### src/rtl/sensor_ctrl_pkg.sv
// Shared encodings for the sensor command controller: command codes, response
// codes, FSM states and the measurement kind carried through a transaction.
package sensor_ctrl_pkg;

  localparam logic [2:0] CMD_STATUS = 3'b000;
  localparam logic [2:0] CMD_TEMP   = 3'b010;
  localparam logic [2:0] CMD_HUM    = 3'b011;
  localparam logic [2:0] CMD_TOG_T  = 3'b110;
  localparam logic [2:0] CMD_TOG_H  = 3'b111;

  localparam logic [7:0] RSP_STATUS_OK = 8'h07;
  localparam logic [7:0] RSP_HUM       = 8'h08;
  localparam logic [7:0] RSP_TEMP      = 8'h09;
  localparam logic [7:0] RSP_FAULT     = 8'h1F;
  localparam logic [7:0] RSP_BAD_CH    = 8'hFE;
  localparam logic [7:0] RSP_BAD_CMD   = 8'hFF;

  typedef enum logic [1:0] {ST_IDLE, ST_MEAS_REQ, ST_MEAS_WAIT, ST_RESP} state_e;
  typedef enum logic [1:0] {OP_STATUS, OP_TEMP, OP_HUM} op_e;

  // Response to a continuous-mode toggle reports the mode's new value.
  function automatic logic [7:0] toggle_code(input logic is_hum, input logic now_on);
    case ({is_hum, now_on})
      2'b01:   toggle_code = 8'h0A;
      2'b11:   toggle_code = 8'h0B;
      2'b00:   toggle_code = 8'h0C;
      default: toggle_code = 8'h0D;
    endcase
  endfunction

endpackage

### src/rtl/cont_scheduler.sv
// Continuous-mode service scheduler: free-running period timer, one pending
// tick flag and a round-robin picker over the 2*N_CH temp/hum slots.
module cont_scheduler #(
  parameter int N_CH        = 4,
  parameter int CH_W        = 2,
  parameter int CONT_PERIOD = 50000000
) (
  input  logic              clk,
  input  logic              rst,
  input  logic [2*N_CH-1:0] en,
  input  logic              slot_poll,
  input  logic              slot_take,
  output logic              slot_valid,
  output logic [CH_W-1:0]   slot_ch,
  output logic              slot_is_hum
);

  localparam int NSLOT  = 2 * N_CH;
  localparam int SLOT_W = CH_W + 1;
  localparam int TMR_W  = $clog2(CONT_PERIOD);

  logic [TMR_W-1:0]  timer;
  logic              pending;
  logic              tick;
  logic              found;
  logic [SLOT_W-1:0] ptr;
  logic [SLOT_W-1:0] pick;
  logic [SLOT_W-1:0] sidx;

  assign tick = (timer == TMR_W'(CONT_PERIOD - 1));

  always_ff @(posedge clk or posedge rst) begin
    if (rst) begin
      timer   <= '0;
      pending <= 1'b0;
      ptr     <= '0;
    end else begin
      timer <= tick ? '0 : timer + 1'b1;
      // A tick arriving while one is already pending is dropped.
      if (pending) pending <= !slot_poll;
      else         pending <= tick;
      if (slot_take) ptr <= pick;
    end
  end

  // Search starts one past the last served slot so every enabled slot gets a turn.
  always_comb begin
    found = 1'b0;
    pick  = '0;
    sidx  = '0;
    for (int k = 1; k <= NSLOT; k++) begin
      sidx = SLOT_W'((int'(ptr) + k) % NSLOT);
      if (!found && en[sidx]) begin
        found = 1'b1;
        pick  = sidx;
      end
    end
  end

  assign slot_valid  = pending && found;
  assign slot_ch     = CH_W'(pick >> 1);
  assign slot_is_hum = pick[0];

endmodule

### src/rtl/sensor_cmd_ctrl.sv
// Host command controller for N_CH sensors: one measurement in flight at a time,
// valid/ready response channel, and timer-driven continuous temp/hum modes.
module sensor_cmd_ctrl import sensor_ctrl_pkg::*; #(
  parameter int N_CH        = 4,
  parameter int DATA_W      = 8,
  parameter int CONT_PERIOD = 50000000,
  parameter int TIMEOUT     = 1000000,
  localparam int CH_W       = (N_CH > 1) ? $clog2(N_CH) : 1
) (
  input  logic              clk,
  input  logic              rst,
  input  logic              cmd_valid,
  output logic              cmd_ready,
  input  logic [2:0]        cmd_code,
  input  logic [CH_W-1:0]   cmd_ch,
  output logic              resp_valid,
  input  logic              resp_ready,
  output logic [7:0]        resp_code,
  output logic [CH_W-1:0]   resp_ch,
  output logic [DATA_W-1:0] resp_data,
  output logic              meas_req,
  output logic [CH_W-1:0]   meas_ch,
  input  logic              meas_done,
  input  logic              meas_ok,
  input  logic [DATA_W-1:0] meas_temp,
  input  logic [DATA_W-1:0] meas_hum,
  output logic [2*N_CH-1:0] cont_active
);

  localparam int CNT_W = $clog2(TIMEOUT + 1);
  localparam logic [CH_W:0] NCH_V = (CH_W + 1)'(N_CH);

  // Handshakes: a command transfers on a rising edge with cmd_valid && cmd_ready;
  // a response is held stable from resp_valid until the edge with resp_ready high.

  state_e            state, state_n;
  op_e               op_q, op_n;
  logic [CH_W-1:0]   ch_n, rch_n;
  logic [7:0]        code_n;
  logic [DATA_W-1:0] data_n;
  logic [2*N_CH-1:0] cont_n;
  logic [CNT_W-1:0]  wait_cnt, cnt_n;
  logic [CH_W:0]     tidx;
  logic              slot_poll, slot_take, slot_valid, slot_is_hum;
  logic [CH_W-1:0]   slot_ch;

  cont_scheduler #(.N_CH(N_CH), .CH_W(CH_W), .CONT_PERIOD(CONT_PERIOD)) u_sched (
    .clk         (clk),
    .rst         (rst),
    .en          (cont_active),
    .slot_poll   (slot_poll),
    .slot_take   (slot_take),
    .slot_valid  (slot_valid),
    .slot_ch     (slot_ch),
    .slot_is_hum (slot_is_hum)
  );

  assign slot_take  = slot_poll && slot_valid;
  assign cmd_ready  = (state == ST_IDLE);
  assign meas_req   = (state == ST_MEAS_REQ);
  assign resp_valid = (state == ST_RESP);

  always_ff @(posedge clk or posedge rst) begin
    if (rst) begin
      state       <= ST_IDLE;
      op_q        <= OP_STATUS;
      meas_ch     <= '0;
      resp_code   <= '0;
      resp_ch     <= '0;
      resp_data   <= '0;
      cont_active <= '0;
      wait_cnt    <= '0;
    end else begin
      state       <= state_n;
      op_q        <= op_n;
      meas_ch     <= ch_n;
      resp_code   <= code_n;
      resp_ch     <= rch_n;
      resp_data   <= data_n;
      cont_active <= cont_n;
      wait_cnt    <= cnt_n;
    end
  end

  always_comb begin
    state_n   = state;
    op_n      = op_q;
    ch_n      = meas_ch;
    code_n    = resp_code;
    rch_n     = resp_ch;
    data_n    = resp_data;
    cont_n    = cont_active;
    cnt_n     = wait_cnt;
    slot_poll = 1'b0;
    // cmd_code[0] separates the hum toggle from the temp toggle, matching slot order.
    tidx      = {cmd_ch, cmd_code[0]};
    case (state)
      ST_IDLE: begin
        if (cmd_valid) begin
          rch_n   = cmd_ch;
          data_n  = '0;
          state_n = ST_RESP;
          if ({1'b0, cmd_ch} >= NCH_V) begin
            code_n = RSP_BAD_CH;
          end else begin
            case (cmd_code)
              CMD_STATUS: begin op_n = OP_STATUS; ch_n = cmd_ch; state_n = ST_MEAS_REQ; end
              CMD_TEMP:   begin op_n = OP_TEMP;   ch_n = cmd_ch; state_n = ST_MEAS_REQ; end
              CMD_HUM:    begin op_n = OP_HUM;    ch_n = cmd_ch; state_n = ST_MEAS_REQ; end
              CMD_TOG_T, CMD_TOG_H: begin
                cont_n[tidx] = ~cont_active[tidx];
                code_n       = toggle_code(cmd_code[0], cont_n[tidx]);
              end
              default: code_n = RSP_BAD_CMD;
            endcase
          end
        end else begin
          slot_poll = 1'b1;
          if (slot_valid) begin
            op_n    = slot_is_hum ? OP_HUM : OP_TEMP;
            ch_n    = slot_ch;
            state_n = ST_MEAS_REQ;
          end
        end
      end
      ST_MEAS_REQ: begin
        cnt_n   = '0;
        state_n = ST_MEAS_WAIT;
      end
      ST_MEAS_WAIT: begin
        // meas_done in the final wait cycle still wins over the timeout.
        if (meas_done) begin
          rch_n   = meas_ch;
          state_n = ST_RESP;
          if (!meas_ok) begin
            code_n = RSP_FAULT;
            data_n = '0;
          end else begin
            case (op_q)
              OP_TEMP: begin code_n = RSP_TEMP; data_n = meas_temp; end
              OP_HUM:  begin code_n = RSP_HUM;  data_n = meas_hum;  end
              default: begin code_n = RSP_STATUS_OK; data_n = '0; end
            endcase
          end
        end else if (wait_cnt == CNT_W'(TIMEOUT - 1)) begin
          rch_n   = meas_ch;
          code_n  = RSP_FAULT;
          data_n  = '0;
          state_n = ST_RESP;
        end else begin
          cnt_n = wait_cnt + 1'b1;
        end
      end
      ST_RESP: begin
        if (resp_ready) state_n = ST_IDLE;
      end
      default: state_n = ST_IDLE;
    endcase
  end

endmodule

### config.mk
export PLATFORM = ihp-sg13g2
export DESIGN_NAME = sensor_cmd_ctrl
export DESIGN_NICKNAME = d
export VERILOG_FILES = /design/src/rtl/sensor_ctrl_pkg.sv /design/src/rtl/cont_scheduler.sv /design/src/rtl/sensor_cmd_ctrl.sv
export SDC_FILE = /design/constraint.sdc
export NUM_CORES = 1
export LEC_CHECK = 0
export BUFFER_PORTS_ARGS = -buffer_cell sg13g2_buf_2
export CAP_MARGIN = 10
export CORE_MARGIN = 24
export CORE_UTILIZATION = 55
export CTS_CLUSTER_SIZE = 7
export DETAILED_ROUTE_END_ITERATION = 10
export GPL_ROUTABILITY_DRIVEN = 0
export HOLD_SLACK_MARGIN = 0.08
export PLACE_DENSITY = 0.77
export REMOVE_ABC_BUFFERS = 1
export SYNTH_ARGS = -nofsm -noshare
export SYNTH_HDL_FRONTEND = slang
export SYNTH_HIERARCHICAL = 1
export SYNTH_SLANG_ARGS = --single-unit
export TNS_END_PERCENT = 30
### constraint.sdc
create_clock -name clk -period 3.6 [get_ports clk]
set_input_delay 0.72 -clock clk [delete_from_list [all_inputs] [get_ports clk]]
set_output_delay 0.72 -clock clk [all_outputs]
set_load 0.02 [all_outputs]
; After elaboration in Yosys (flattened, before gate mapping)
; Index checks and enable logic that the tools add are counted.
[totals]
regBits = 82
out_inout_bits = 31
wordCells = 165
input_bits = 27
[classes]
n_lt_le_gt_ge = 10
bitwise = 1
n_reduce_logical = 33
muxes = 78
n_addsub = 10
n_eq_ne = 22
[op_table]
columns = op, count
row1 = case mux 8 bit (2 select lines), 4
row2 = 2-to-1 mux 8 bit, 7
row3 = 2-to-1 mux 20 bit, 2
row4 = case mux 20 bit (2 select lines), 1
row5 = < comparator 3 x 4 -> 1 bit (second input constant), 9
row6 = binary-select mux 1 bit (select 3 bit), 10
row7 = 2-to-1 mux 2 bit, 15
row8 = adder 26 x 1 -> 26 bit (second input constant), 1
row9 = == test 26 bit (second input constant), 1
row10 = 2-to-1 mux 26 bit, 1
row11 = 2-to-1 mux 3 bit, 8
row12 = 2-to-1 mux 1 bit, 22
row13 = adder 20 x 1 -> 20 bit (second input constant), 1
row14 = == test 20 bit (second input constant), 1
row15 = AND reduction 3 bit, 6
row16 = adder 3 bit (second input constant), 4
row17 = logical AND 1 bit, 10
row18 = inequality test 2 bit (second input constant), 5
row19 = case mux 3 bit (3 select lines), 1
row20 = bitwise mux 8 bit, 1
row21 = == test 2 bit (second input constant), 4
row22 = zero test 1 bit, 8
row23 = case mux 2 bit (4 select lines), 1
row24 = case mux 4 bit (2 select lines), 1
row25 = 21 further kinds, 30

; Logic depth before layout (Yosys ltp)
; Gate-level depths: netlist (run 1).
[depth]
word_depth = 29
mapped_depth = 12
ltp_nobuf = 10

; Modules after synthesis
; Netlist (run 1), hierarchy kept.
[by_module_without_submodules]
columns = module, area_per_inst_um2, instances, seq_area_each_um2, cells_per_inst
row1 = sensor_cmd_ctrl, 4969.2, 1, 2449.4, 306
row2 = cont_scheduler, 4046.1, 1, 1469.7, 245

; Worst setup path before layout (run 1)
; Ideal clock, no wire load.
[synth_path]
path_type = register -> register
startpoint = register u_sched.ptr[0]
endpoint = register op_q[0]
n_path_buf = 1
required_ns = 3.478
stages_incl_launch_ff = 11
setup_time_ns = 0.122
period_less_slack_ns = 1.799
slack_ns = 1.801
arrival_ns = 1.677
cell_sequence = dfrbpq_1 > buf_16 > and2_1 > xnor2_1 > mux2_1 > or2_1 > nor4_1 > nor2b_1 > nor2b_1 > o21ai_1 > mux2_1
[synth_between]
elab_chain_cells = 28
[synth_lines]
columns = element, line_no
row1 = "start, declared", cont_scheduler.sv:26  ; logic [SLOT_W-1:0] ptr;
row2 = "start signal, assigned", cont_scheduler.sv:42  ; if (slot_take) ptr <= pick;
row3 = adder 3 x 1 -> 3 bit, cont_scheduler.sv:52  ; sidx = SLOT_W'((int'(ptr) + k) % NSLOT);
row4 = binary-select mux 1 bit (select 3 bit), cont_scheduler.sv:53  ; if (!found && en[sidx]) begin
row5 = 2-to-1 mux 1 bit (implied by the code), cont_scheduler.sv:53
row6 = 2-to-1 mux 1 bit, cont_scheduler.sv:53
row7 = zero test 1 bit, cont_scheduler.sv:53
row8 = logical AND 1 bit, cont_scheduler.sv:53
row9 = 2-to-1 mux 1 bit, cont_scheduler.sv:53
row10 = zero test 1 bit, cont_scheduler.sv:53
row11 = [... 13 more ...], -
row12 = 2-to-1 mux 1 bit, cont_scheduler.sv:53
row13 = zero test 1 bit, cont_scheduler.sv:53
row14 = logical AND 1 bit, cont_scheduler.sv:53
row15 = 2-to-1 mux 1 bit *, cont_scheduler.sv:53
row16 = logical AND 1 bit *, cont_scheduler.sv:60  ; assign slot_valid = pending && found;
row17 = named net slot_valid, sensor_cmd_ctrl.sv:44  ; logic slot_poll, slot_take, slot_valid, slot_is_hum;
row18 = nonzero test 2 bit (no source line) *, -
row19 = AND reduction 3 bit (no source line) *, -
row20 = "end signal, assigned", sensor_cmd_ctrl.sv:75  ; op_q <= op_n;
row21 = "end, declared", sensor_cmd_ctrl.sv:37  ; op_e op_q, op_n;
; Mark *: on every way through the listed nets, which the timed path passes. The rest lies on a longest branch. The select of a mux whose other input is x is not followed.
; A chain may end at the register's enable or synchronous reset.

; Worst setup path in the final report (run 1)
; Same ends and word-level chain as after synthesis.

==> out/metrics.cfg, run 1 <==
[logic_synthesis]
avgSynthCellArea_um2 = 16.4
ys_seq_elements = 80
netlist_area_um2 = 9020
synthFlopType = dfrbpq_1
yosysWarnings = 4
synth_top_area_cell = dfrbpq_1
synth_most_common_cell = dfrbpq_1
ys_seq_area_frac = 0.435
synth_cell_types = 38
ys_top_cells_by_count = dfrbpq_1, nor2_1, inv_1, o21ai_1, nand2_1
yosys.area.top_type_share = 0.435
syn_inst = 551
ys_top_cells_by_area = dfrbpq_1, mux2_1, nor2_1

[worst_hold_path]
whs_path_depth = 1
hold_path.startpoint = u_sched/timer[3]
holdPathEnd = u_sched/timer[3]
min_path_type = register to register

[worst_setup_path]
critical-path-slowest-cell = dfrbpq_1
r2r_start = u_sched/ptr[0]
crit_fanout = 8
r2r-end = op_q[0]
r2r_slack_ns = 1.09
cp-start-kind = register
cpPeakStageDelay_ns = 0.27
cp_cell_sequence = buf_1, buf_1, buf_1, nor2b_1, a221oi_1, and3_1, nand3_1, nor4_1, nor2b_1, nor2b_1, o21ai_1, mux2_1
endpoint_kind = register
reg2regPathDepth = 12
crit_required_ns = 3.81
critPathArrivalTime_ns = 2.73
path_class = register to register

[finish]
final_layout_size_suffix_gt1_frac = 0.142
stdcell_area_um2 = 9950
syn_to_final_growth_pct = 10.3
n_fill_cell = 801
diodes = 0
layout.nets = 670

[timing]
slew_viol_final = 0
clock_skew_ns = 0.00441
fin_crit_sh = 0.699
final-hold-violation-count = 0
drv_fanout = 1
fmax_mhz = 398
fin_crit_ns = 2.51
fin_setup_tns_ns = 0
slew_headroom = 0.820
tightestPinTransition_ns = 0.452
rsz0062_at_grt = false
setup_viol = 0

[clocking]
cts_made_buffers = 17
cts_buffer_depth = 2
cts-root-buf = buf_4
clock-sinks = 80
cts_setup_buffers = 0
clock_latency_ns = 0.33
cts_tree = done
clk_pin_slew_worst_paths_ns = 0.03
cts.htree.levels = 4
cts_resized = 0
cts_hold_buffers = 0

[floorplanning]
tapCellCount = 0
die_area_um2 = 31000
dieHeight_um = 176
ios = 58
initial_core_util = 0.566
fp-row-count = 33
core_area_um2 = 15900
dieWidth_um = 176

[detailed_routing]
num_vias = 4352
drtIter0Drc = 227
route.detailed.drc = 0
dr.pass1.iters = 5
routed_wl_um = 17100
ant_nets = 0
viasPerCell = 6.79
wire_per_inst_um = 26.7

[status]
failed_checks = max-fanout violations
outcome = complete, but fails checks

[placed_design]
dp_hpwl_um = 13500
place_area_um2 = 9560
portBuffers = 57

[global_route]
first_global_vias = 4331
antenna_found_initial = 0
globalRouteOverflowTotal = 0
grt_max_degree = 17
grt_pass1_wl_um = 27600
grtUsageTotal = 0.0762

[pwr]
ir_drop_mv = 3.28
power_density_nw_per_um2 = 281
p_leak_nw = 429

[job]
cap_violations = 0

-- registers in the layout, indices dropped and copies added, names as in the netlist, 3 cells and up --
signal,cells
u_sched/ptr,3
cont_active,8
resp_data,8
u_sched/timer,26
wait_cnt,20
resp_code,6
-- final cells by class --
type | instances | area, µm² | share of cell area
Inverter | 42 | 229 | 0.0230
Multi-Input combinational cell | 399 | 4560 | 0.458
Clock buffer | 17 | 392 | 0.0394
Timing Repair Buffer | 103 | 851 | 0.0855
Sequential cell | 80 | 3920 | 0.394
-- logic make-up after synthesis --
logic type,count (synthesis),share of synthesized area
multiplexers,46,0.112
flip-flops,80,0.435
XOR/XNOR,38,0.0612
AND/OR/NAND/NOR,233,0.242
buffers and inverters,72,0.0598
AO/OA/AOI/OAI,82,0.0907
-- placed cells by master (no fill, tap or decap), drive strengths merged --
cell and count:
and2 14, a21oi 20, nor2b 14, and3 7, dfrbpq 80, xor2 20
nand2b 8, o21ai 39, or2 4, nand3b 6, a21o 4, xnor2 18
nor4 11, inv 42, nor3 17, a221oi 7, or4 5, buf 120
mux4 8, mux2 38, nand4 20, nor2 56, and4 6, nand3 30
or3 3, nand2 32, a22oi 12
-- routing by layer --
layer   GRT usage  vias to the layer above  wire [µm]
Metal5          0                        -          6
Metal1          -                     2188          -
Metal2      0.204                     2022       9470
Metal4    0.00131                        4        715
Metal3      0.110                      138       6940
-- power breakdown --
| part | switching [mW] | total, mW | internal [mW] |
|---|---|---|---|
| registers | 0.0775 | 1.45 | 1.37 |
| logic | 0.460 | 0.787 | 0.327 |
| clock network | 0.220 | 0.555 | 0.334 |
-- metrics by stage --
step | util | hold slack, ns | setup WS, ns | power, mW | instances
finish | 0.625 | 0.279 | 1.09 | 2.79 | 641
global route | 0.625 | 0.303 | 0.903 | 2.93 | 641
CTS | 0.625 | 0.284 | 1.12 | 2.80 | 641
detailed placement | 0.600 | 0.275 | 1.13 | 2.25 | 624
global placement | 0.600 | 0.268 | 1.24 | 2.21 | 624
floorplan | - | 0.259 | 1.45 | 1.96 | 521
-- critical path, delay by kind of cell (launching register included) --
kind / cells / cell delay, ns
AND/OR/NAND/NOR: 6 / 0.75
buffers and inverters: 3 / 0.71
AO/OA/AOI/OAI: 2 / 0.45
flip-flops: 1 / 0.27
multiplexers: 1 / 0.23
-- how the worst max path moves through the flow --
stage / from / to / cells past startpoint
2_1_floorplan: u_sched/ptr[0] / op_q[0] / 9
3_3_place_gp: u_sched/ptr[0] / op_q[0] / 12
3_5_place_dp: u_sched/ptr[0] / op_q[0] / 12
4_1_cts: u_sched/ptr[0] / op_q[0] / 12
5_1_grt: u_sched/ptr[0] / op_q[1] / 12
6_report: u_sched/ptr[0] / op_q[0] / 12
Power figures use the tool's default switching activity.
==> run 2, diff against run 1 <==
--- a/config.mk
+++ b/config.mk
@@ -5,15 +5,16 @@
 export SDC_FILE = /design/constraint.sdc
 export NUM_CORES = 1
 export LEC_CHECK = 0
+export ABC_AREA = 1
 export BUFFER_PORTS_ARGS = -buffer_cell sg13g2_buf_2
 export CAP_MARGIN = 10
 export CORE_MARGIN = 24
-export CORE_UTILIZATION = 55
+export CORE_UTILIZATION = 53
 export CTS_CLUSTER_SIZE = 7
 export DETAILED_ROUTE_END_ITERATION = 10
 export GPL_ROUTABILITY_DRIVEN = 0
 export HOLD_SLACK_MARGIN = 0.08
-export PLACE_DENSITY = 0.77
+export PLACE_DENSITY = 0.78
 export REMOVE_ABC_BUFFERS = 1
 export SYNTH_ARGS = -nofsm -noshare
 export SYNTH_HDL_FRONTEND = slang
==> constraint.sdc (replaced) <==
create_clock -name clk -period 2.16 [get_ports clk]
set_input_delay 0.432 -clock clk [delete_from_list [all_inputs] [get_ports clk]]
set_output_delay 0.432 -clock clk [all_outputs]
set_load 0.02 [all_outputs]
==> run 2 against run 1 <==
First-iteration DRC count is 7.5% lower. Global-route usage is 0.49 points lower. Die area is 4.5% lower. Register-to-register slack worse by 0.90 ns. Critical endpoint is now u_sched/timer[23]. Clock-buffer cell count stayed put. Critical path depth stayed put. The run still ends with max-fanout violations unresolved. Setup slack worse by 0.90 ns. Hold slack better by 0.0043 ns. Cell count is 5.8% higher. Combinational power is 99% higher. Synthesized cell count is 6.2% higher. Core utilization is 0.93 points lower.
==> out/metrics.cfg, run 2 <==
[floorplanning]
tapCellCount = 0  ; unchanged
ios = 58  ; unchanged
dieHeight_um = 172  ; -2.3%
die_area_um2 = 29600  ; -4.5%
fp-row-count = 32  ; -3.0%
dieWidth_um = 172  ; -2.3%
core_area_um2 = 15000  ; -5.9%
initial_core_util = 0.544  ; -0.0221

[placed_design]
dp_hpwl_um = 12100  ; -10%
preCtsSetupSlack_ns = 0.157  ; -0.971 ns
place_area_um2 = 8740  ; -8.5%
portBuffers = 57  ; unchanged

[timing]
final-hold-violation-count = 0  ; unchanged
holdWs_ns = 0.283  ; +0.00432 ns
rsz0062_at_grt = true
setup_slack_ns = 0.185  ; -0.900 ns
clock_skew_ns = 0.00583  ; +0.00141 ns
fin_crit_ns = 1.98  ; -0.540 ns
fmax_mhz = 506  ; +27%
fin_crit_sh = 0.914  ; +0.216
slew_headroom = 0.768  ; -0.0515
setup_viol = 0  ; unchanged
tightestPinTransition_ns = 0.581  ; +0.129 ns
slew_viol_final = 0  ; unchanged
drv_fanout = 1  ; unchanged

[finish]
final_common_cell = nand2_1
layout.nets = 707  ; +5.5%
layout_common_cells = nand2_1, inv_1, dfrbpq_1
top_regs = u_sched/timer x26, wait_cnt x20
stdcell_area_um2 = 9220  ; -7.4%
syn_to_final_growth_pct = 13.1
regMostFlops = u_sched/timer
final_layout_size_suffix_gt1_frac = 0.152  ; +0.00995
largest_reg_flops = 26  ; unchanged
diodes = 0  ; unchanged

[clocking]
clk_pin_slew_worst_paths_ns = 0.03  ; about the same
cts_made_buffers = 17  ; unchanged
cts_tree = done
cts_hold_buffers = 0  ; unchanged
cts.htree.levels = 4  ; unchanged
clock-sinks = 80  ; unchanged
clock_latency_ns = 0.34  ; about the same
cts_buffer_depth = 2  ; unchanged
cts-root-buf = buf_4

[global_route]
first_global_vias = 4045  ; -6.6%
globalRouteOverflowTotal = 0  ; unchanged
grt_pass1_wl_um = 24300  ; -12%
antenna_found_initial = 0  ; unchanged
grtUsageTotal = 0.0713  ; -0.00488
grt_max_degree = 17  ; unchanged

[logic_synthesis]
ys_top_cells_by_area = dfrbpq_1, nand2_1, nor2_1
ys_top_cells_by_count = nand2_1, dfrbpq_1, inv_1, nor2_1, nand3_1
yosys.area.top_type_share = 0.481  ; +0.0463
ys_seq_area_frac = 0.481  ; +0.0463
netlist_area_um2 = 8150  ; -9.6%
ys_seq_elements = 80  ; unchanged
synthFlopType = dfrbpq_1
syn_inst = 585  ; +6.2%
synth_top_area_cell = dfrbpq_1
synth_cell_types = 28  ; -26%
synth_most_common_cell = nand2_1
yosysWarnings = 4  ; unchanged
avgSynthCellArea_um2 = 13.9  ; -15%

[worst_setup_path]
cp-start-kind = register
endpoint_kind = register
path_class = register to register
r2r_start = u_sched/timer[0]
critPathArrivalTime_ns = 2.19  ; -0.54 ns
crit_top_cell = nor3_2
critical-path-slowest-cell = nand3_1
startpoint = u_sched/timer[0]
cpPeakStageDelay_ns = 0.23  ; -0.04 ns
cp_cell_sequence = nand2_2, nor3_2, nand3_1, nor3_2, nand3_1, nor3_2, nand3_1, nor3_2, nand2_2, inv_2, nor2_1, nor3_2
crit_fanout = 6  ; -2
crit_required_ns = 2.38  ; -1.43 ns

[detailed_routing]
route.detailed.drc = 0  ; unchanged
dr_wl_metal3_um = 6290  ; -9.3%
ant_nets = 0  ; unchanged
drt-metal2-wl_um = 8530  ; -9.9%
wire_per_inst_um = 22.5  ; -16%
routed_wl_um = 15300  ; -11%
viasPerCell = 6.02  ; -11%
drtIter0Drc = 210  ; -7.5%
wl_metal4_um = 453  ; -37%
num_vias = 4080  ; -6.3%
dr.pass1.iters = 4  ; -1

[pwr]
p_leak_nw = 411  ; -4.2%
p_clk_frac = 0.188  ; -0.011
power.sequential.fraction = 0.497  ; -0.022
power_switching_mw = 1.51  ; +99%
ir_drop_mv = 6.95  ; +110%
p_sw_frac = 0.302  ; +0.0306
p_comb_frac = 0.315  ; +0.033
power_density_nw_per_um2 = 541  ; +93%
p_int_mw = 3.48  ; +71%

[job]
cap_violations = 0  ; unchanged

[status]
outcome = complete, but fails checks
failed_checks = max-fanout violations

[worst_hold_path]
min_path_type = register to register
hold_path.startpoint = u_sched/timer[6]

run 2: kinds of logic after synthesis:
group	share of synthesized area
xor gates and xnor gates	0.0338
muxes	0.00445
and+or+nand+nor	0.343
buffers and inverters	0.0648
AOI/OAI and AO/OA	0.0728
DFF	0.481
run 2: final timing paths:
| path | endpoint | slack [ns] | depth (start not counted) |
|---|---|---|---|
| max in group asynchronous | resp_data[3] | 1.16 | 4 |
| min in group asynchronous | u_sched/timer[16] | 0.38 | 2 |
| worst min register to register | u_sched/timer[6] | 0.28 | 1 |
| worst max-delay path | u_sched/timer[23] | 0.18 | 12 |
| worst max register to register | u_sched/timer[23] | 0.18 | 12 |
| worst min-delay path | u_sched/timer[6] | 0.28 | 1 |
run 2: power by group through the flow:
stage / clock (mW) / combinational, mW / sequential (mW)
floorplan: 0 / 0.949 / 2.57
global placement: 0 / 1.48 / 2.49
detailed placement: 0 / 1.51 / 2.50
CTS: 0.960 / 1.52 / 2.48
global route: 1.02 / 1.75 / 2.50
finish: 0.940 / 1.57 / 2.48
run 2: what timing repair did:
action,in CTS,in global routing
gates resized for setup,0,5
setup buffers,0,8
setup endpoints to repair,0,13
run 2: per-layer routing:
| layer | part of all wire | vias up | global-route usage |
|---|---|---|---|
| Metal1 | - | 2134 | - |
| Metal2 | 0.56 | 1836 | 0.183 |
| Metal3 | 0.41 | 106 | 0.110 |
| Metal4 | 0.030 | 4 | 0.000154 |
| Metal5 | 0.00039 | - | 0 |
run 2: cell type report:
cell class / instances / area (µm²)
flip-flops and latches: 80 / 3920
fillers: 775 / 5760
inverters: 83 / 457
clock buffers: 17 / 392
multi-input cells: 413 / 3720
repair buffers: 85 / 728
run 2: per-stage QoR:
step,total power [mW],std cells,setup TNS [ns],util
floorplan,3.52,576,0,-
global placement,3.97,653,0,0.584
detailed placement,4.01,653,0,0.584
CTS,4.95,670,0,0.610
global route,5.27,678,-0.136,0.615
finish,4.99,678,0,0.615
run 2: critical path, delay by kind of cell, from the launching register on:
kind / cells / cell delay (ns)
buf+inv: 1 / 0.04
flops: 1 / 0.22
simple gates: 11 / 1.61
